Note: the PDK is modified. The flow below ran on IHP SG13G2 with a modified .lib file, in which the cells' delays, pin capacitances and power were randomly rescaled. The results are therefore not those of the original IHP SG13G2. The other PDK files (.lef, .gds, wire RC) are unchanged.

**src/rtl/idc_pkg.sv**
```systemverilog
// Shared types and encodings for the decode-control queue: bundle layout,
// RV64IM opcode constants and the ALU operation codes used by ctrl/mctrl.
package idc_pkg;

  // Storage width of the pc/imm fields; narrower builds zero-extend into it.
  parameter int IDC_XLEN = 64;

  localparam logic [6:0] OP_R      = 7'b0110011;
  localparam logic [6:0] OP_R32    = 7'b0111011;
  localparam logic [6:0] OP_IMM    = 7'b0010011;
  localparam logic [6:0] OP_IMM32  = 7'b0011011;
  localparam logic [6:0] OP_LOAD   = 7'b0000011;
  localparam logic [6:0] OP_STORE  = 7'b0100011;
  localparam logic [6:0] OP_BRANCH = 7'b1100011;
  localparam logic [6:0] OP_JAL    = 7'b1101111;
  localparam logic [6:0] OP_JALR   = 7'b1100111;
  localparam logic [6:0] OP_LUI    = 7'b0110111;
  localparam logic [6:0] OP_AUIPC  = 7'b0010111;
  localparam logic [6:0] OP_SYSTEM = 7'b1110011;

  localparam logic [3:0] ALU_ADD    = 4'd0;
  localparam logic [3:0] ALU_SUB    = 4'd1;
  localparam logic [3:0] ALU_SLL    = 4'd2;
  localparam logic [3:0] ALU_SLT    = 4'd3;
  localparam logic [3:0] ALU_SLTU   = 4'd4;
  localparam logic [3:0] ALU_XOR    = 4'd5;
  localparam logic [3:0] ALU_SRL    = 4'd6;
  localparam logic [3:0] ALU_SRA    = 4'd7;
  localparam logic [3:0] ALU_OR     = 4'd8;
  localparam logic [3:0] ALU_AND    = 4'd9;
  localparam logic [3:0] ALU_COPY_B = 4'd10;

  typedef struct packed {
    logic [IDC_XLEN-1:0] pc;
    logic [IDC_XLEN-1:0] imm;
    logic [4:0]          rd;
    logic [4:0]          rs1;
    logic [4:0]          rs2;
    logic                rf_wr_en;
    logic                do_jump;
    logic                is_branch;
    logic                is_debug;
    logic                alu_a_sel;
    logic                alu_b_sel;
    logic [3:0]          alu_ctrl;
    logic [2:0]          BrType;
    logic [1:0]          rf_wr_sel;
    logic                is_rs1_used;
    logic                is_rs2_used;
    logic                m_sel;
    logic [2:0]          dm_rd_ctrl;
    logic [2:0]          dm_wr_ctrl;
  } idc_bundle_t;

  typedef struct packed {
    logic       rf_wr_en;
    logic       do_jump;
    logic       is_branch;
    logic       is_debug;
    logic       alu_a_sel;
    logic       alu_b_sel;
    logic [3:0] alu_ctrl;
    logic [2:0] BrType;
    logic [1:0] rf_wr_sel;
    logic       is_rs1_used;
    logic       is_rs2_used;
    logic [2:0] dm_rd_ctrl;
    logic [2:0] dm_wr_ctrl;
  } ctrl_sig_t;

  typedef struct packed {
    logic       m_sel;
    logic       rf_wr_en;
    logic [1:0] rf_wr_sel;
    logic       alu_a_sel;
    logic       alu_b_sel;
    logic [3:0] alu_ctrl;
  } mctrl_sig_t;

  function automatic logic [3:0] alu_op(input logic [2:0] f3, input logic alt);
    logic [3:0] op;
    case (f3)
      3'd0:    op = alt ? ALU_SUB : ALU_ADD;
      3'd1:    op = ALU_SLL;
      3'd2:    op = ALU_SLT;
      3'd3:    op = ALU_SLTU;
      3'd4:    op = ALU_XOR;
      3'd5:    op = alt ? ALU_SRA : ALU_SRL;
      3'd6:    op = ALU_OR;
      default: op = ALU_AND;
    endcase
    return op;
  endfunction

endpackage

```
**src/rtl/ctrl.sv**
```systemverilog
// Base-ISA control decoder. rf_wr_sel: 0 alu, 1 memory, 2 pc+4.
module ctrl
  import idc_pkg::*;
(
  input  logic [31:0] inst,
  output ctrl_sig_t   out
);

  logic [2:0] f3;
  assign f3 = inst[14:12];

  always_comb begin
    out = '0;
    case (inst[6:0])
      OP_R, OP_R32: begin
        out.rf_wr_en    = 1'b1;
        out.alu_ctrl    = alu_op(f3, inst[30]);
        out.is_rs1_used = 1'b1;
        out.is_rs2_used = 1'b1;
      end
      OP_IMM, OP_IMM32: begin
        out.rf_wr_en    = 1'b1;
        out.alu_b_sel   = 1'b1;
        // Only shifts use bit 30 as an op modifier; addi has no subtract form.
        out.alu_ctrl    = alu_op(f3, (f3 == 3'd5) & inst[30]);
        out.is_rs1_used = 1'b1;
      end
      OP_LOAD: begin
        out.rf_wr_en    = 1'b1;
        out.alu_b_sel   = 1'b1;
        out.rf_wr_sel   = 2'd1;
        out.dm_rd_ctrl  = f3 + 3'd1;
        out.is_rs1_used = 1'b1;
      end
      OP_STORE: begin
        out.alu_b_sel   = 1'b1;
        out.dm_wr_ctrl  = f3 + 3'd1;
        out.is_rs1_used = 1'b1;
        out.is_rs2_used = 1'b1;
      end
      OP_BRANCH: begin
        out.is_branch   = 1'b1;
        out.BrType      = f3;
        out.alu_a_sel   = 1'b1;
        out.alu_b_sel   = 1'b1;
        out.is_rs1_used = 1'b1;
        out.is_rs2_used = 1'b1;
      end
      OP_JAL: begin
        out.rf_wr_en  = 1'b1;
        out.do_jump   = 1'b1;
        out.alu_a_sel = 1'b1;
        out.alu_b_sel = 1'b1;
        out.rf_wr_sel = 2'd2;
      end
      OP_JALR: begin
        out.rf_wr_en    = 1'b1;
        out.do_jump     = 1'b1;
        out.alu_b_sel   = 1'b1;
        out.rf_wr_sel   = 2'd2;
        out.is_rs1_used = 1'b1;
      end
      OP_LUI: begin
        out.rf_wr_en  = 1'b1;
        out.alu_b_sel = 1'b1;
        out.alu_ctrl  = ALU_COPY_B;
      end
      OP_AUIPC: begin
        out.rf_wr_en  = 1'b1;
        out.alu_a_sel = 1'b1;
        out.alu_b_sel = 1'b1;
      end
      OP_SYSTEM: begin
        out.is_debug = (inst == 32'h0010_0073);
      end
      default: out = '0;
    endcase
  end

endmodule

```
**src/rtl/idc_decode.sv**
```systemverilog
// Combinational instruction decode into one queue bundle; M-extension
// control wins over base control for the fields both units drive.
module idc_decode
  import idc_pkg::*;
#(
  parameter int XLEN = 64
) (
  input  logic [31:0]     instruction,
  input  logic [XLEN-1:0] pc,
  output idc_bundle_t     bundle
);

  logic [XLEN-1:0] imm_val;
  ctrl_sig_t       c_sig;
  mctrl_sig_t      m_sig;

  imm #(.XLEN(XLEN)) u_imm (
    .inst (instruction),
    .out  (imm_val)
  );

  ctrl u_ctrl (
    .inst (instruction),
    .out  (c_sig)
  );

  mctrl u_mctrl (
    .opcode (instruction[6:0]),
    .funct3 (instruction[14:12]),
    .funct7 (instruction[31:25]),
    .out    (m_sig)
  );

  always_comb begin
    bundle             = '0;
    bundle.pc          = IDC_XLEN'(pc);
    bundle.imm         = IDC_XLEN'(imm_val);
    bundle.rd          = instruction[11:7];
    bundle.rs1         = instruction[19:15];
    bundle.rs2         = instruction[24:20];
    bundle.do_jump     = c_sig.do_jump;
    bundle.is_branch   = c_sig.is_branch;
    bundle.is_debug    = c_sig.is_debug;
    bundle.BrType      = c_sig.BrType;
    bundle.is_rs1_used = c_sig.is_rs1_used;
    bundle.is_rs2_used = c_sig.is_rs2_used;
    bundle.dm_rd_ctrl  = c_sig.dm_rd_ctrl;
    bundle.dm_wr_ctrl  = c_sig.dm_wr_ctrl;
    bundle.m_sel       = m_sig.m_sel;
    if (m_sig.m_sel) begin
      bundle.rf_wr_en  = m_sig.rf_wr_en;
      bundle.rf_wr_sel = m_sig.rf_wr_sel;
      bundle.alu_a_sel = m_sig.alu_a_sel;
      bundle.alu_b_sel = m_sig.alu_b_sel;
      bundle.alu_ctrl  = m_sig.alu_ctrl;
    end else begin
      bundle.rf_wr_en  = c_sig.rf_wr_en;
      bundle.rf_wr_sel = c_sig.rf_wr_sel;
      bundle.alu_a_sel = c_sig.alu_a_sel;
      bundle.alu_b_sel = c_sig.alu_b_sel;
      bundle.alu_ctrl  = c_sig.alu_ctrl;
    end
  end

endmodule

```
**src/rtl/imm.sv**
```systemverilog
// Immediate generator: sign-extended I/S/B/U/J immediate, XLEN bits wide.
module imm
  import idc_pkg::*;
#(
  parameter int XLEN = 64
) (
  input  logic [31:0]     inst,
  output logic [XLEN-1:0] out
);

  always_comb begin
    out = '0;
    case (inst[6:0])
      OP_IMM, OP_IMM32, OP_LOAD, OP_JALR:
        out = XLEN'($signed(inst[31:20]));
      OP_STORE:
        out = XLEN'($signed({inst[31:25], inst[11:7]}));
      OP_BRANCH:
        out = XLEN'($signed({inst[31], inst[7], inst[30:25], inst[11:8], 1'b0}));
      OP_LUI, OP_AUIPC:
        out = XLEN'($signed({inst[31:12], 12'b0}));
      OP_JAL:
        out = XLEN'($signed({inst[31], inst[19:12], inst[20], inst[30:21], 1'b0}));
      default:
        out = '0;
    endcase
  end

endmodule

```
**src/rtl/mctrl.sv**
```systemverilog
// M-extension control decoder; alu_ctrl carries {1, funct3} to select the mul/div op.
module mctrl
  import idc_pkg::*;
(
  input  logic [6:0] opcode,
  input  logic [2:0] funct3,
  input  logic [6:0] funct7,
  output mctrl_sig_t out
);

  always_comb begin
    out = '0;
    if ((opcode == OP_R || opcode == OP_R32) && funct7 == 7'b0000001) begin
      out.m_sel    = 1'b1;
      out.rf_wr_en = 1'b1;
      out.alu_ctrl = {1'b1, funct3};
    end
  end

endmodule

```
**src/rtl/pipeline_idc_queue.sv**
```systemverilog
// IF->ID decode-control queue: decoded bundles are buffered in a DEPTH-entry FIFO.
// Handshake: a beat transfers on a rising edge when valid & ready are both high and flush is low.
module pipeline_idc_queue
  import idc_pkg::*;
#(
  parameter int XLEN  = 64,
  parameter int DEPTH = 4
) (
  input  logic                       clk,
  input  logic                       reset,
  input  logic                       flush,
  input  logic                       in_valid,
  output logic                       in_ready,
  input  logic [31:0]                instruction_IF,
  input  logic [XLEN-1:0]            pc_IFR,
  output logic                       out_valid,
  input  logic                       out_ready,
  output idc_bundle_t                out_bundle,
  output logic [$clog2(DEPTH+1)-1:0] count
);

  localparam int AW = $clog2(DEPTH);
  localparam int CW = $clog2(DEPTH+1);

  idc_bundle_t   wr_bundle;
  idc_bundle_t   mem_q [DEPTH];
  logic [AW-1:0] wptr_q, wptr_d;
  logic [AW-1:0] rptr_q, rptr_d;
  logic [CW-1:0] count_q, count_d;
  logic          push, pop;

  idc_decode #(.XLEN(XLEN)) u_decode (
    .instruction (instruction_IF),
    .pc          (pc_IFR),
    .bundle      (wr_bundle)
  );

  assign in_ready   = (count_q != CW'(DEPTH));
  assign out_valid  = (count_q != '0);
  assign push       = in_valid & in_ready & ~flush;
  assign pop        = out_valid & out_ready & ~flush;
  assign count      = count_q;
  // Empty queue presents a NOP bubble rather than stale storage.
  assign out_bundle = out_valid ? mem_q[rptr_q] : '0;

  always_comb begin
    wptr_d  = wptr_q;
    rptr_d  = rptr_q;
    count_d = count_q;
    if (flush) begin
      wptr_d  = '0;
      rptr_d  = '0;
      count_d = '0;
    end else begin
      if (push) wptr_d = wptr_q + AW'(1);
      if (pop)  rptr_d = rptr_q + AW'(1);
      case ({push, pop})
        2'b10:   count_d = count_q + CW'(1);
        2'b01:   count_d = count_q - CW'(1);
        default: count_d = count_q;
      endcase
    end
  end

  always_ff @(posedge clk or posedge reset) begin
    if (reset) begin
      wptr_q  <= '0;
      rptr_q  <= '0;
      count_q <= '0;
    end else begin
      wptr_q  <= wptr_d;
      rptr_q  <= rptr_d;
      count_q <= count_d;
    end
  end

  // Storage carries no reset; occupancy alone decides what is visible.
  always_ff @(posedge clk) begin
    if (push) mem_q[wptr_q] <= wr_bundle;
  end

endmodule

```
**config.mk**
```make
export PLATFORM = ihp-sg13g2
export DESIGN_NAME = pipeline_idc_queue
export DESIGN_NICKNAME = d
export VERILOG_FILES = /design/src/rtl/idc_pkg.sv /design/src/rtl/ctrl.sv /design/src/rtl/idc_decode.sv /design/src/rtl/imm.sv /design/src/rtl/mctrl.sv /design/src/rtl/pipeline_idc_queue.sv
export SDC_FILE = /design/constraint.sdc
export NUM_CORES = 1
export LEC_CHECK = 0
export ABC_AREA = 1
export ABC_CLOCK_PERIOD_IN_PS = 2400
export BUFFER_PORTS_ARGS = -buffer_cell sg13g2_buf_2
export CAP_MARGIN = 20
export CORE_ASPECT_RATIO = 1.5
export CORE_MARGIN = 20
export CORE_UTILIZATION = 60
export CTS_CLUSTER_SIZE = 5
export DETAILED_ROUTE_END_ITERATION = 16
export LIB_FILES = /design/modified/sg13g2_stdcell_typ_1p20V_25C.lib
export PLACE_DENSITY = 0.81
export RECOVER_POWER = 100
export SYNTH_ARGS = -nofsm -noshare
export SYNTH_HDL_FRONTEND = slang
export SYNTH_HIERARCHICAL = 1
export SYNTH_SLANG_ARGS = --single-unit
```
**constraint.sdc**
```tcl
create_clock -name clk -period 2.4 [get_ports clk]
set_input_delay 0.36 -clock clk [delete_from_list [all_inputs] [get_ports clk]]
set_output_delay 0.36 -clock clk [all_outputs]
set_load 0.005 [all_outputs]
```
**ihp-sg13g2_excerpts/config.mk**
```make
# Excerpt of ihp-sg13g2/config.mk
# The design's config.mk overrides what is set with ?=.
export DONT_USE_CELLS += \
sg13g2_lgcp_1 \
sg13g2_sighold \
sg13g2_slgcp_1 \
sg13g2_dfrbp_2
export MIN_ROUTING_LAYER    ?= Metal2
export MAX_ROUTING_LAYER    ?= Metal5
```
**ihp-sg13g2_excerpts/tech.lef**
```lef
# Excerpt of ihp-sg13g2/lef/sg13g2_tech.lef
LAYER Metal1
  TYPE ROUTING ;
  DIRECTION HORIZONTAL ;
  PITCH 0.42 ;
  WIDTH 0.16 ;
END Metal1
LAYER Metal2
  TYPE ROUTING ;
  DIRECTION VERTICAL ;
  PITCH 0.48 ;
  WIDTH 0.20 ;
END Metal2
LAYER Metal3
  TYPE ROUTING ;
  DIRECTION HORIZONTAL ;
  PITCH 0.42 ;
  WIDTH 0.20 ;
END Metal3
LAYER Metal4
  TYPE ROUTING ;
  DIRECTION VERTICAL ;
  PITCH 0.48 ;
  WIDTH 0.20 ;
END Metal4
LAYER Metal5
  TYPE ROUTING ;
  DIRECTION HORIZONTAL ;
  PITCH 0.42 ;
  WIDTH 0.20 ;
END Metal5
# Excerpt of ihp-sg13g2/lef/sg13g2_stdcell.lef
SITE CoreSite
  CLASS CORE ;
  SIZE 0.48 BY 3.78 ;
END CoreSite
```
**ihp-sg13g2_excerpts/setRC.tcl**
```tcl
# Excerpt of ihp-sg13g2/setRC.tcl
# Resistance in kohm and capacitance in pF, per um of wire. Final timing uses extracted values instead.
set_layer_rc -layer Metal2 -resistance 2.53519E-03 -capacitance 1.69121E-04
set_layer_rc -layer Metal3 -resistance 1.54329E-03 -capacitance 1.82832E-04
set_layer_rc -layer Metal4 -resistance 6.31424E-04 -capacitance 1.66454E-04
set_layer_rc -layer Metal5 -resistance 6.84051E-04 -capacitance 8.57431E-05
set_wire_rc -signal -resistance 2.07259E-03 -capacitance 1.73072E-04
set_wire_rc -clock -resistance 2.48603E-03 -capacitance 1.44812E-04
```
**ihp-sg13g2_excerpts/modified/cells.lib**
```liberty
/* modified .lib: these are not the original PDK's values */
/* Excerpt of the modified library that the flow read. Cells: for some kinds of gate, the type with
   the most instances after synthesis (run 1). It also covers part of the worst setup path after
   layout (run 1). Delay tables are given for some arcs of that path, cut to the rows and columns
   near its slews and loads. Further tables are examples, with their first few index points only.
   Other cells, attributes and tables are omitted. */
/* /design/modified/sg13g2_stdcell_typ_1p20V_25C.lib (modified) */
library (sg13g2_stdcell_typ_1p20V_25C) {
  delay_model : table_lookup;
  capacitive_load_unit (1,pf);
  leakage_power_unit : "1pW";
  time_unit : "1ns";
  voltage_unit : "1V";
  nom_voltage : 1.2;
  power_lut_template (POWER_7x7ds1) {
    variable_1 : input_transition_time;
    variable_2 : total_output_net_capacitance;
  }
  lu_table_template (TIMING_DELAY_7x7ds1) {
    variable_1 : input_net_transition;
    variable_2 : total_output_net_capacitance;
  }
  power_lut_template (passive_POWER_7x1ds1) {
    variable_1 : input_transition_time;
  }
  cell (sg13g2_a21oi_1) {
    area : 9.072;
    cell_leakage_power : 266.731;
    pin (Y) {
      direction : "output";
      function : "!((A1*A2)+B1)";
      timing () {
        related_pin : "A1";
        timing_sense : negative_unate;
        timing_type : combinational;
        cell_rise (TIMING_DELAY_7x7ds1) {
          index_1 ("0.0186, 0.0966");
          index_2 ("0.001, 0.0234");
          values ( \
            "0.0478484, 0.182277", \
            "0.0741008, 0.215385" \
          );
        }
      }
    }
    pin (A1) {
      direction : "input";
      capacitance : 0.00298378;
      rise_capacitance : 0.00295606;
      fall_capacitance : 0.0030115;
    }
    pin (A2) {
      direction : "input";
      capacitance : 0.003019;
      rise_capacitance : 0.00306486;
      fall_capacitance : 0.00297313;
    }
    pin (B1) {
      direction : "input";
      capacitance : 0.00284951;
      rise_capacitance : 0.00291931;
      fall_capacitance : 0.00277971;
    }
  }
  cell (sg13g2_and2_1) {
    area : 9.072;
    cell_leakage_power : 244.946;
    pin (X) {
      direction : "output";
      function : "(A*B)";
      timing () {
        related_pin : "A";
        timing_sense : positive_unate;
        timing_type : combinational;
        cell_rise (TIMING_DELAY_7x7ds1) {
          index_1 ("0.0186, 0.0966");
          index_2 ("0.001, 0.0234, 0.039");
          values ( \
            "0.0470712, 0.0959082, 0.126937", \
            "0.0699259, 0.119454, 0.150429" \
          );
        }
      }
    }
    pin (A) {
      direction : "input";
      capacitance : 0.00241543;
      rise_capacitance : 0.00241715;
      fall_capacitance : 0.0024137;
    }
    pin (B) {
      direction : "input";
      capacitance : 0.00240931;
      rise_capacitance : 0.00246002;
      fall_capacitance : 0.0023586;
    }
  }
  cell (sg13g2_buf_1) {
    area : 7.2576;
    cell_leakage_power : 201.88;
    pin (X) {
      direction : "output";
      function : "A";
    }
    pin (A) {
      direction : "input";
      capacitance : 0.00269343;
      rise_capacitance : 0.00272835;
      fall_capacitance : 0.00265852;
    }
  }
  cell (sg13g2_buf_4) {
    area : 14.5152;
    pin (X) {
      direction : "output";
      function : "A";
      timing () {
        related_pin : "A";
        timing_sense : positive_unate;
        timing_type : combinational;
        cell_rise (TIMING_DELAY_7x7ds1) {
          index_1 ("0.0186, 0.0966, 0.174");
          index_2 ("0.001, 0.0936, 0.156");
          values ( \
            "0.0651937, 0.134754, 0.175254", \
            "0.103557, 0.174206, 0.214495", \
            "0.130703, 0.203627, 0.243761" \
          );
        }
      }
    }
    pin (A) {
      direction : "input";
      capacitance : 0.00440556;
      rise_capacitance : 0.00459245;
      fall_capacitance : 0.00421868;
    }
  }
  cell (sg13g2_dfrbpq_1) {
    area : 48.9888;
    cell_leakage_power : 1066.98;
    pin (Q) {
      direction : "output";
      function : "IQ";
      timing () {
        related_pin : "CLK";
        timing_sense : non_unate;
        timing_type : rising_edge;
        cell_rise (TIMING_DELAY_7x7ds1) {
          index_1 ("0.0186, 0.0966");
          index_2 ("0.0234, 0.039");
          values ( \
            "0.168383, 0.201303", \
            "0.197374, 0.230382" \
          );
        }
      }
    }
    pin (CLK) {
      direction : "input";
      capacitance : 0.0034621;
      rise_capacitance : 0.00371169;
      fall_capacitance : 0.00317091;
      internal_power () {
        rise_power (passive_POWER_7x1ds1) {
          index_1 ("0.0186, 0.0966, 0.174");
          values ( \
            "0.013698, 0.013219, 0.0132518" \
          );
        }
      }
    }
    pin (D) {
      direction : "input";
      capacitance : 0.00177452;
      rise_capacitance : 0.00176191;
      fall_capacitance : 0.00178715;
    }
    pin (RESET_B) {
      direction : "input";
      capacitance : 0.00635832;
      rise_capacitance : 0.00637074;
      fall_capacitance : 0.00634798;
    }
    ff (IQ,IQN) {
      clear : "RESET_B'";
      clocked_on : "CLK";
      next_state : "D";
    }
  }
  cell (sg13g2_inv_1) {
    area : 5.4432;
    cell_leakage_power : 180.189;
    pin (Y) {
      direction : "output";
      function : "!(A)";
      timing () {
        related_pin : "A";
        timing_sense : negative_unate;
        timing_type : combinational;
        cell_rise (TIMING_DELAY_7x7ds1) {
          index_1 ("0.0186, 0.0966");
          index_2 ("0.001, 0.0234");
          values ( \
            "0.0164518, 0.0679175", \
            "0.0318667, 0.101903" \
          );
        }
      }
    }
    pin (A) {
      direction : "input";
      capacitance : 0.00295347;
      rise_capacitance : 0.00300678;
      fall_capacitance : 0.00290018;
    }
  }
  cell (sg13g2_nand2_1) {
    area : 7.2576;
    cell_leakage_power : 120.243;
    pin (Y) {
      direction : "output";
      function : "!(A*B)";
      timing () {
        related_pin : "A";
        timing_sense : negative_unate;
        timing_type : combinational;
        cell_fall (TIMING_DELAY_7x7ds1) {
          index_1 ("0.0186, 0.0966");
          index_2 ("0.001, 0.0234");
          values ( \
            "0.0211045, 0.0868994", \
            "0.0370518, 0.115919" \
          );
        }
      }
      internal_power () {
        related_pin : "B";
        rise_power (POWER_7x7ds1) {
          index_1 ("0.0186, 0.0966, 0.174");
          index_2 ("0.001, 0.0234");
          values ( \
            "0.00291559, 0.00313611", \
            "0.00268757, 0.00293264", \
            "0.00286146, 0.00284047" \
          );
        }
      }
    }
    pin (A) {
      direction : "input";
      capacitance : 0.00282821;
      rise_capacitance : 0.00286909;
      fall_capacitance : 0.00278734;
    }
    pin (B) {
      direction : "input";
      capacitance : 0.00291856;
      rise_capacitance : 0.00303411;
      fall_capacitance : 0.002803;
    }
  }
  cell (sg13g2_nor2_1) {
    area : 7.2576;
    cell_leakage_power : 208.138;
    pin (Y) {
      direction : "output";
      function : "!(A+B)";
      timing () {
        related_pin : "A";
        timing_sense : negative_unate;
        timing_type : combinational;
        cell_rise (TIMING_DELAY_7x7ds1) {
          index_1 ("0.0186, 0.0966, 0.174");
          index_2 ("0.001, 0.0234");
          values ( \
            "0.0432063, 0.178105", \
            "0.0675789, 0.210161", \
            "0.080822, 0.238132" \
          );
        }
      }
    }
    pin (A) {
      direction : "input";
      capacitance : 0.00386166;
      rise_capacitance : 0.00382547;
      fall_capacitance : 0.00389786;
    }
    pin (B) {
      direction : "input";
      capacitance : 0.00370721;
      rise_capacitance : 0.00380082;
      fall_capacitance : 0.00361358;
    }
  }
  cell (sg13g2_o21ai_1) {
    area : 9.072;
    cell_leakage_power : 314.067;
    pin (Y) {
      direction : "output";
      function : "!((A1+A2)*B1)";
      timing () {
        related_pin : "A1";
        timing_sense : negative_unate;
        timing_type : combinational;
        cell_fall (TIMING_DELAY_7x7ds1) {
          index_1 ("0.0186, 0.0966, 0.174");
          index_2 ("0.001, 0.0234");
          values ( \
            "0.0250251, 0.0763474", \
            "0.0395346, 0.0953397", \
            "0.0485384, 0.111401" \
          );
        }
      }
      internal_power () {
        related_pin : "B1";
        rise_power (POWER_7x7ds1) {
          index_1 ("0.0186, 0.0966");
          index_2 ("0.001, 0.0234");
          values ( \
            "0.00201958, 0.00263202", \
            "0.00183669, 0.00235055" \
          );
        }
      }
    }
    pin (A1) {
      direction : "input";
      capacitance : 0.00482132;
      rise_capacitance : 0.00495378;
      fall_capacitance : 0.00468886;
    }
    pin (A2) {
      direction : "input";
      capacitance : 0.00477706;
      rise_capacitance : 0.00504438;
      fall_capacitance : 0.00450973;
    }
    pin (B1) {
      direction : "input";
      capacitance : 0.00458977;
      rise_capacitance : 0.00471846;
      fall_capacitance : 0.00446109;
    }
  }
  cell (sg13g2_tiehi) {
    area : 7.2576;
    cell_leakage_power : 151.553;
    pin (L_HI) {
      direction : "output";
      function : "1";
    }
  }
  cell (sg13g2_xnor2_1) {
    area : 14.5152;
    cell_leakage_power : 292.15;
    pin (Y) {
      direction : "output";
      function : "!(A^B)";
      timing () {
        related_pin : "A";
        timing_sense : non_unate;
        timing_type : combinational;
        cell_rise (TIMING_DELAY_7x7ds1) {
          index_1 ("0.0186, 0.0966");
          index_2 ("0.001, 0.0234, 0.039");
          values ( \
            "0.0435169, 0.149132, 0.221078", \
            "0.0655502, 0.174866, 0.247103" \
          );
        }
      }
    }
    pin (A) {
      direction : "input";
      capacitance : 0.00764563;
      rise_capacitance : 0.00769077;
      fall_capacitance : 0.0076005;
    }
    pin (B) {
      direction : "input";
      capacitance : 0.0069201;
      rise_capacitance : 0.00694907;
      fall_capacitance : 0.00689113;
    }
  }
}
```
# results with the modified .lib
# The excerpt's cells in the synthesized netlist (run 1)
# synth_cells_by_type
lib_cell,count,area_um2
o21ai_1,1201,10895.5
nand2_1,1088,7896.3
dfrbpq_1,675,33067.4
inv_1,577,3140.7
nor2_1,184,1335.4
buf_1,154,1117.7
buf_4,91,1320.9
a21oi_1,2,18.1
and2_1,2,18.1
xnor2_1,1,14.5
tiehi,1,7.3
other types (14),444,5503.1
all cells,4420,64335.0

# Slew, load and delay along the final worst setup path (run 1)
# Extracted parasitics: loads include the wires, and delays are computed at the effective capacitance, not at the whole load.
# layout_launch
kind,register to output
launch_clock_arrival_ns,0.3647
# layout_path_arcs
lib_cell,arc,edges,wire_delay_in_ns,input_transition_ns,output_load_pF,cell_delay_ns,out_arrival_ns
dfrbpq_1,CLK to Q,rise to rise,0.0000,0.0189,0.0252,0.1722,0.5370
buf_4,A to X,rise to rise,0.0002,0.0824,0.0588,0.1396,0.6767
buf_1,A to X,rise to rise,0.0007,0.0682,0.0510,0.1964,0.8738
buf_1,A to X,rise to rise,0.0011,0.1954,0.0275,0.1714,1.0463
buf_1,A to X,rise to rise,0.0004,0.1092,0.0514,0.2118,1.2585
buf_1,A to X,rise to rise,0.0008,0.1968,0.0418,0.2082,1.4675
o21ai_1,A1 to Y,rise to fall,0.0007,0.1619,0.0040,0.0553,1.5235
inv_1,A to Y,fall to rise,0.0000,0.0387,0.0078,0.0376,1.5611
o21ai_1,B1 to Y,rise to fall,0.0001,0.0336,0.0110,0.0424,1.6036
o21ai_1,B1 to Y,fall to rise,0.0002,0.0600,0.0072,0.0341,1.6379
nand2_1,A to Y,rise to fall,0.0001,0.0570,0.0054,0.0430,1.6810
inv_1,A to Y,fall to rise,0.0000,0.0356,0.0033,0.0256,1.7066
buf_1,A to X,rise to rise,0.0000,0.0197,0.0085,0.0662,1.7729
# layout_capture
t_arrival_ns,1.7730
required_time_ns,2.0400
slack_ns,0.2670

# results with the modified .lib
==> reports/qor.yml, run 1 <==
route:
  ant_nets: 0
  route.vias.total: 31100
  wl_um: 132000
  dr.first_iter.drc_count: 2114
  route.detailed.drc: 0
  via_per_inst: 5.55
  post_drt_wl_per_cell_um: 23.6
  first_pass_iters: 5
layout:
  fin_util_pct: 73.8
  areaGrowthSynthToFinish_pct: 21.5
  fin_nets: 5712
  antenna_cells: 0
  postLayoutCellArea_sq_mm: 0.0782
  drive_gt1_share_pct: 6.29
die:
  n_tap_cell: 0
  die-area_sq_mm: 0.136
  fp.dieW_um: 307
  ios: 273
  initial_core_util_pct: 60.7
  rows: 105
  die_h_um: 441
  core-area_sq_mm: 0.106
timing:
  hold_viol_final: 0
  tightest_slew_ns: 0.435
  setup_viol: 0
  rsz0062_at_grt: "no"
  finalSetupTns_ns: 0
  layout_setup_ws_ns: 0.267
  max_freq_ghz: 0.469
  min_period_ns: 2.13
  drv_slew: 0
  relSlewSlack_pct: 82.6
  drv_fanout: 1
  fin_skew_ns: 0.0120
  min_period_over_period_pct: 88.9
place:
  place_hpwl_um: 96800
  port_buffers: 272
  place_congestion: 0.529
  place_ws_ns: 0.667
  place_area_sq_mm: 0.0699
synthesis:
  syn_inst: 4420
  netlist.area_leader.share_pct: 51.4
  yosys_warnings: 7
  ys_ff_latch: 675
  syn_area_per_cell_sq_um: 14.6
  synth_area_leader_cell: "dfrbpq_1"
  synth_cell_types: 25
  syn-cell-area_sq_mm: 0.0643
  ys_top_cells_by_area: "dfrbpq_1, o21ai_1, nand2_1, inv_1, nand2b_1"
  seq_area_frac_synth_pct: 51.4
critical_path:
  end_kind: "output pin"
  crit_type: "reg2out"
  r2r_setup_slack_ns: 0.67
  worstPathRequired_ns: 2.04
  r2r_end: "mem_q[2][141]"
  path_max_fanout: 8
  cp.arrival_ns: 1.77
  cp-start-kind: "flip-flop"
  reg2reg_depth: 11
  rr_startpoint: "count[0]"
pwr:
  power.share.clock_pct: 33.8
  p_seq_share_pct: 49.0
  leakage_nw: 5320
  ir_drop_uv: 15600
  cellPowerDensity_mw_per_mm2: 616
  power_switching_mw: 10.9
  p_sw_share_pct: 22.6
  internal-power_mw: 37.2
  total_power_mw: 48.2
  combPwrFrac_pct: 17.2
clock_network:
  cts_buffer_depth: 4
  post_cts_resized: 0
  postCtsHoldBufs: 0
  clk_pin_slew_ns: 0.02
  clockRootBuffer: "buf_16"
  cts_tree: "done"
  cts_setup_buffers: 0
  numCtsBuffers: 184
  htree_levels: 5
  cts.sinks: 675
  clock_latency_ns: 0.38
grt:
  antenna_found_initial: 0
  grt.total_usage_pct: 12.4
  grt_overflow: 0
  grt_pass1_vias: 29900
  grt_max_degree: 17
  grt_pass1_wl_um: 204000
job:
  drv_cap: 0
worst_hold_path:
  whs_path_depth: 4
  min_to: "count[2]"
  hold_start: "flush"
  hold_class: "in2reg"
run_status:
  status: "complete, but fails checks"
  violations: "max-fanout violations"
## cell families after synthesis
family                    Yosys count  share of synthesized area, %
DFF                               675                          51.4
other                               2                        0.0226
xor gates and xnor gates            1                        0.0226
and+or+nand+nor                  1534                          18.2
buffers and inverters            1005                          13.4
AOI/OAI and AO/OA                1203                          17.0
## worst max-delay path, cell delays in order (launching register included)
cell and delay, ns:
dfrbpq_1 0.17, buf_4 0.14, buf_1 0.20, buf_1 0.17, buf_1 0.21, buf_1 0.21, o21ai_1 0.06, inv_1 0.04
o21ai_1 0.04, o21ai_1 0.03, nand2_1 0.04, inv_1 0.03, buf_1 0.07
## routing by layer
metal   vias to the layer above  global-route usage, %  wire [um]
Metal1                    16100                      -          -
Metal2                    14000                   32.9      71800
Metal3                     1076                   17.8      52800
Metal4                       15                  0.490       7720
Metal5                        -                      0        114
## power groups by stage
stage          Sequential [mW]  Combinational, mW  Clock, mW
3_3_place_gp              23.6               8.22          0
5_1_grt                   23.7               9.23       16.8
4_1_cts                   23.6               8.59       16.3
3_5_place_dp              23.7               8.44          0
2_1_floorplan             23.4               6.03          0
6_report                  23.6               8.29       16.3
## flip-flops by register name, summed over array words and instances (netlist names)
register and count:
rptr_q 2, count 3, mem_q 668, wptr_q 2
## through the flow
step / hold WS [ns] / cells
final: 0.155 / 5616
after floorplan: 0.190 / 5090
after global placement: 0.196 / 5424
after CTS: 0.0958 / 5616
after global routing: 0.0909 / 5616
after detailed placement: 0.199 / 5425
## worst max-delay path by stage
stage | to | slack [ns] | depth (start not counted) | start
2_1_floorplan | mem_q[2][100] | 1.12 | 12 | instruction_IF[2]
3_3_place_gp | mem_q[1][109] | 0.68 | 10 | flush
3_5_place_dp | out_bundle[34] | 0.67 | 10 | rptr_q[0]
4_1_cts | out_bundle[34] | 0.21 | 12 | rptr_q[0]
5_1_grt | out_bundle[104] | 0.08 | 11 | rptr_q[1]
6_report | out_bundle[34] | 0.27 | 12 | rptr_q[0]
## cell usage after synthesis (all sizes together)
library cell / n
nand3b: 3
nand4: 7
nor2: 185
buf: 407
nand2: 1121
inv: 598
nand2b: 174
o21ai: 1201
tielo: 1
a21oi: 2
dfrbpq: 675
xnor2: 1
and2: 2
nand3: 41
tiehi: 1
nor3: 1
## area by class of cell
class | count | area [sq um]
Sequential cell | 675 | 33100
Fill cell | 4829 | 27800
Multi-Input combinational cell | 2738 | 22600
Clock buffer | 191 | 8660
Timing Repair Buffer | 742 | 5620
Tie cell | 672 | 4880
Inverter | 598 | 3300
## cell usage in the layout (no fill, tap or decap), types with 41 or more instances in the layout
cell	n
buf_1	629
buf_16	191
buf_2	110
dfrbpq_1	675
inv_1	581
nand2_1	1090
nand2b_1	174
nand3_1	41
nor2_1	184
o21ai_1	1201
tiehi	668
Note: power is estimated with default switching activity, not from simulation.
==> inputs of run 2 (changes only) <==
- ABC_CLOCK_PERIOD_IN_PS: 2400 -> 2300
- CELL_PAD_IN_SITES_DETAIL_PLACEMENT: default -> 1
- CELL_PAD_IN_SITES_GLOBAL_PLACEMENT: default -> 2
- CORE_MARGIN: 20 -> default
- CORE_UTILIZATION: 60 -> 40
- PLACE_DENSITY: 0.81 -> default
- PLACE_DENSITY_LB_ADDON: default -> 0.1
- clock period: 2.4 -> 2.3 ns (I/O delays scaled with it)
# results with the modified .lib
==> reports/qor.yml, run 2 (same netlist as run 1, synthesis figures left out) <==
run_status:
  status: "complete, but fails checks"
  violations: "max-fanout violations"
clock_network:
  clk_pin_slew_ns: 0.02  # about the same
  numCtsBuffers: 184  # unchanged
  cts_setup_buffers: 0  # unchanged
  cts_buffer_depth: 4  # unchanged
  htree_levels: 5  # unchanged
  cts_tree: "done"
  clock_latency_ns: 0.40  # +0.02 ns
  cts.sinks: 675  # unchanged
  clockRootBuffer: "buf_16"
route:
  route.vias.total: 29900  # -4.0%
  route.detailed.drc: 0  # unchanged
  wl_um: 144000  # +8.9%
  post_drt_wl_per_cell_um: 25.6  # +8.4%
  first_pass_iters: 4  # -1
  dr.first_iter.drc_count: 1019  # -52%
  ant_nets: 0  # unchanged
  via_per_inst: 5.30  # -4.5%
die:
  fp.dieW_um: 362  # +18%
  rows: 129  # +23%
  die_h_um: 526  # +19%
  ios: 273  # unchanged
  die-area_sq_mm: 0.191  # +41%
  initial_core_util_pct: 40.4  # -20 points
  n_tap_cell: 0  # unchanged
  core-area_sq_mm: 0.159  # +50%
place:
  port_buffers: 272  # unchanged
  place_congestion: 0.506  # -4.4%
  place_hpwl_um: 112000  # +15%
  place_ws_ns: 0.514  # -0.153 ns
timing:
  min_period_over_period_pct: 89.8
  tightest_slew_ns: 0.421  # -0.0141 ns
  finalSetupTns_ns: 0  # unchanged
  rsz0062_at_grt: "no"
  hold_viol_final: 0  # unchanged
  drv_fanout: 1  # unchanged
  layout_setup_ws_ns: 0.234  # -0.0331 ns
  max_freq_ghz: 0.484
  setup_viol: 0  # unchanged
  fin_skew_ns: 0.0222  # +0.0102 ns
  min_period_ns: 2.07
  relSlewSlack_pct: 83.2  # +0.56 points
  drv_slew: 0  # unchanged
layout:
  final_common_cell: "o21ai_1"
  final_cell_mix: "o21ai_1, nand2_1, dfrbpq_1, tiehi, buf_1"
  antenna_cells: 0  # unchanged
  fin_nets: 5738  # +0.46%
  drive_gt1_share_pct: 6.65  # +0.36 points
  largest_reg_flops: 668  # unchanged
  areaGrowthSynthToFinish_pct: 22.1
  largest-register: "mem_q"
worst_hold_path:
  hold_start: "flush"
  whs_path_depth: 4  # unchanged
  min_to: "count[2]"
  hold_class: "in2reg"
grt:
  grt_max_degree: 17  # unchanged
  grt_pass1_wl_um: 221000  # +8.6%
  antenna_found_initial: 0  # unchanged
  grt.total_usage_pct: 9.79  # -2.6 points
  grt_overflow: 0  # unchanged
  grt_pass1_vias: 32000  # +7.3%
critical_path:
  end_kind: "output pin"
  cp.arrival_ns: 1.72  # -0.05 ns
  reg2reg_depth: 10  # -1
  path_max_fanout: 8  # unchanged
  worstPathRequired_ns: 1.96  # -0.08 ns
  rr_startpoint: "count[0]"
  crit_type: "reg2out"
  r2r_setup_slack_ns: 0.64  # -0.03 ns
  cp-start-kind: "flip-flop"
  r2r_end: "mem_q[0][155]"
pwr:
  leakage_nw: 12400  # +130%
  ir_drop_uv: 15000  # -4.2%
  cellPowerDensity_mw_per_mm2: 641  # +4.1%
job:
  drv_cap: 0  # unchanged
[run 2: changes by cell type in the layout (fill, tap and decap cells not counted)]
cell,previous run,this run
dlygate4sd3_1,0,17
buf_4,1,4
buf_1,629,617
buf_2,110,127
nand2_1,1090,1089
buf_8,2,3
nand2_2,31,32
[run 2: worst max path at each step]
stage                           start         endpoint  cells after the start
floorplan           instruction_IF[2]    mem_q[2][100]                     12
global placement                flush     mem_q[1][32]                     10
detailed placement              flush    mem_q[0][155]                     10
CTS                         rptr_q[0]  out_bundle[146]                     12
global route                rptr_q[1]   out_bundle[33]                     11
finish                      rptr_q[0]   out_bundle[11]                      9
[run 2: timing repair]
item	4_1_cts	5_1_grt
hold endpoints to repair	0	57
gates resized for setup	0	4
hold buffers	0	17
endpoints found under the setup margin	0	12
[run 2: per-layer routing]
layer,part of all wire (%),wire (um),global-route usage [%]
Metal5,0,0,0
Metal4,0.87,1260,0
Metal3,43,62100,15.5
Metal2,56,80800,24.4
[run 2: layout make-up]
type,instances,area (sq um)
fillers,11300,80800
flip-flops and latches,675,33100
multi-input cells,2738,22600
clock buffers,191,8660
repair buffers,768,6040
tie cells,672,4880
inverters,598,3300
[run 2: where the power goes]
| part | internal (mW) | switching, mW |
|---|---|---|
| Sequential | 23.7 | 0.861 |
| Combinational | 3.49 | 5.21 |
| Clock | 11.7 | 5.37 |
[run 2: worst max-delay path, stage by stage, from the launching register on]
cell and delay (ns):
dfrbpq_1 0.20, inv_1 0.25, buf_8 0.16, buf_1 0.22, buf_1 0.26, o21ai_1 0.07
o21ai_1 0.04, nand2_1 0.04, inv_1 0.03, buf_1 0.06
[run 2: through the flow]
stage	utilization [%]	instances	hold WS (ns)	cell area, sq um	total power, mW
2_1_floorplan	-	5090	0.190	69200	30.7
3_3_place_gp	44.0	5433	0.197	70100	33.7
3_5_place_dp	44.0	5434	0.199	70100	33.8
4_1_cts	49.4	5625	0.0298	78700	51.0
5_1_grt	49.3	5642	0.000545	78600	52.5
6_report	49.3	5642	0.140	78600	50.4
==> inputs of run 3 (changes only) <==
- ABC_CLOCK_PERIOD_IN_PS: 2300 -> 1800
- CORE_UTILIZATION: 40 -> 36
- CTS_CLUSTER_DIAMETER: default -> 150
- clock period: 2.3 -> 1.8 ns (I/O delays scaled with it)
# results with the modified .lib
==> reports/qor.yml, run 3 (same netlist as run 1, synthesis figures left out) <==
run_status:
  status: "complete, but fails checks"
  violations: "max-fanout violations"
critical_path:
  cp-start-kind: "input port"
  startpoint: "flush"
  path_max_fanout: 8  # unchanged
  cp.arrival_ns: 1.99  # +0.27 ns
  end_kind: "flip-flop"
  worstPathRequired_ns: 2.10  # +0.14 ns
  crit_type: "in2reg"
  rr_startpoint: "count[0]"
timing:
  rsz0062_at_grt: "yes"
  min_period_over_period_pct: 93.7
  relSlewSlack_pct: 84.9  # +1.7 points
  hold_viol_final: 0  # unchanged
  tightest_slew_ns: 0.378  # -0.0425 ns
  drv_fanout: 1  # unchanged
  drv_slew: 0  # unchanged
  fin_skew_ns: 0.0221  # -0.000121 ns
  min_period_ns: 1.69
  max_freq_ghz: 0.593
  setup_viol: 0  # unchanged
grt:
  grt_overflow: 0  # unchanged
  antenna_found_initial: 0  # unchanged
  grt.total_usage_pct: 9.24  # -0.55 points
  grt_max_degree: 17  # unchanged
  grt_pass1_vias: 32300  # +0.77%
  grt_pass1_wl_um: 228000  # +3.0%
layout:
  fin_nets: 5806  # +1.2%
  largest_reg_flops: 668  # unchanged
  fin_util_pct: 45.1  # -4.2 points
  antenna_cells: 0  # unchanged
  regArea_sq_mm: 0.0331  # about the same
  drive_gt1_share_pct: 9.09  # +2.4 points
  final_common_cell: "o21ai_1"
  largest-register: "mem_q"
  postLayoutCellArea_sq_mm: 0.0799  # +1.7%
  fill_cells: 12600  # +12%
  multi_input_area_sq_mm: 0.0226  # unchanged
  final_cell_mix: "o21ai_1, nand2_1, dfrbpq_1, tiehi, inv_1"
  areaGrowthSynthToFinish_pct: 24.2
clock_network:
  htree_levels: 5  # unchanged
  cts.sinks: 675  # unchanged
  clockRootBuffer: "buf_16"
  clk_pin_slew_ns: 0.02  # about the same
  cts_tree: "done"
  cts_buffer_depth: 4  # unchanged
  numCtsBuffers: 184  # unchanged
  clock_latency_ns: 0.41  # about the same
die:
  rows: 136  # +5.4%
  initial_core_util_pct: 36.3  # -4.1 points
  n_tap_cell: 0  # unchanged
  ios: 273  # unchanged
  die-area_sq_mm: 0.210  # +10%
  core-area_sq_mm: 0.177  # +11%
  die_h_um: 553  # +5.0%
  fp.dieW_um: 380  # +4.9%
route:
  first_pass_iters: 4  # unchanged
  dr.first_iter.drc_count: 1043  # +2.4%
  via_per_inst: 5.25  # -0.98%
  route.detailed.drc: 0  # unchanged
  wl_um: 150000  # +3.7%
  route.vias.total: 30000  # +0.21%
  post_drt_wl_per_cell_um: 26.2  # +2.5%
  ant_nets: 0  # unchanged
pwr:
  cellPowerDensity_mw_per_mm2: 813  # +27%
  leakage_nw: 15100  # +22%
  ir_drop_uv: 29600  # +97%
place:
  place_hpwl_um: 115000  # +3.2%
  place_area_sq_mm: 0.0705  # +0.59%
  place_congestion: 0.507  # +0.18%
  port_buffers: 272  # unchanged
worst_hold_path:
  hold_class: "in2reg"
  hold_start: "pc_IFR[58]"
job:
  drv_cap: 0  # unchanged
-- run 3: final cells by class --
type	count	area share, %
tie cells	672	6.10
inverters	598	4.15
multi-input cells	2738	28.3
flip-flops and latches	675	41.4
clock buffers	191	10.8
repair buffers	836	9.21
-- run 3: power breakdown --
group | total [mW] | switching [mW] | internal (mW)
registers | 31.5 | 1.12 | 30.3
clock network | 21.9 | 6.97 | 15.0
logic | 11.6 | 6.78 | 4.81
-- run 3: stage by stage --
step | TNS [ns] | setup slack, ns | cells | hold WS (ns) | power, mW
3_3_place_gp | 0 | 0.287 | 5465 | 0.197 | 43.3
2_1_floorplan | 0 | 0.610 | 5090 | 0.190 | 39.3
4_1_cts | -0.000233 | -0.000233 | 5699 | 0.00115 | 65.7
5_1_grt | -0.0105 | -0.00562 | 5710 | 0.00850 | 67.8
3_5_place_dp | 0 | 0.252 | 5466 | 0.199 | 43.5
6_report | 0 | 0.113 | 5710 | 0.0908 | 65.0
-- run 3: path summary, 6_finish.rpt --
kind | end | slack, ns | cells after the start
hold reg to reg | mem_q[1][147] | 0.20 | 2
setup / recovery | mem_q[1][73] | 0.11 | 12
setup reg to reg | mem_q[1][73] | 0.18 | 11
hold / removal | mem_q[2][161] | 0.09 | 3
max in group asynchronous | rptr_q[0] | 1.54 | 2
min in group asynchronous | count[2] | 0.23 | 2
-- run 3: metal layers --
layer	track usage, %	vias up	wire length (um)
Metal5	0	-	56
Metal4	0	6	859
Metal1	-	16300	-
Metal2	22.8	13500	84000
Metal3	14.8	154	64700
-- run 3: critical path, stage by stage --
cell,delay (ns)
dlygate4sd3_1,0.32
buf_2,0.06
inv_1,0.08
nand3_1,0.07
inv_1,0.07
nand3_1,0.05
buf_1,0.31
buf_1,0.28
buf_4,0.19
buf_1,0.20
nand2_1,0.07
o21ai_1,0.03
-- run 3: what timing repair did --
| item | 4_1_cts | 5_1_grt |
|---|---|---|
| endpoints found under the hold margin | 142 | 28 |
| hold buffers | 42 | 11 |
| endpoints found under the setup margin | 159 | 118 |
| setup buffers | 0 | 0 |
| resized for setup | 48 | 60 |
| pin swaps | 0 | 0 |
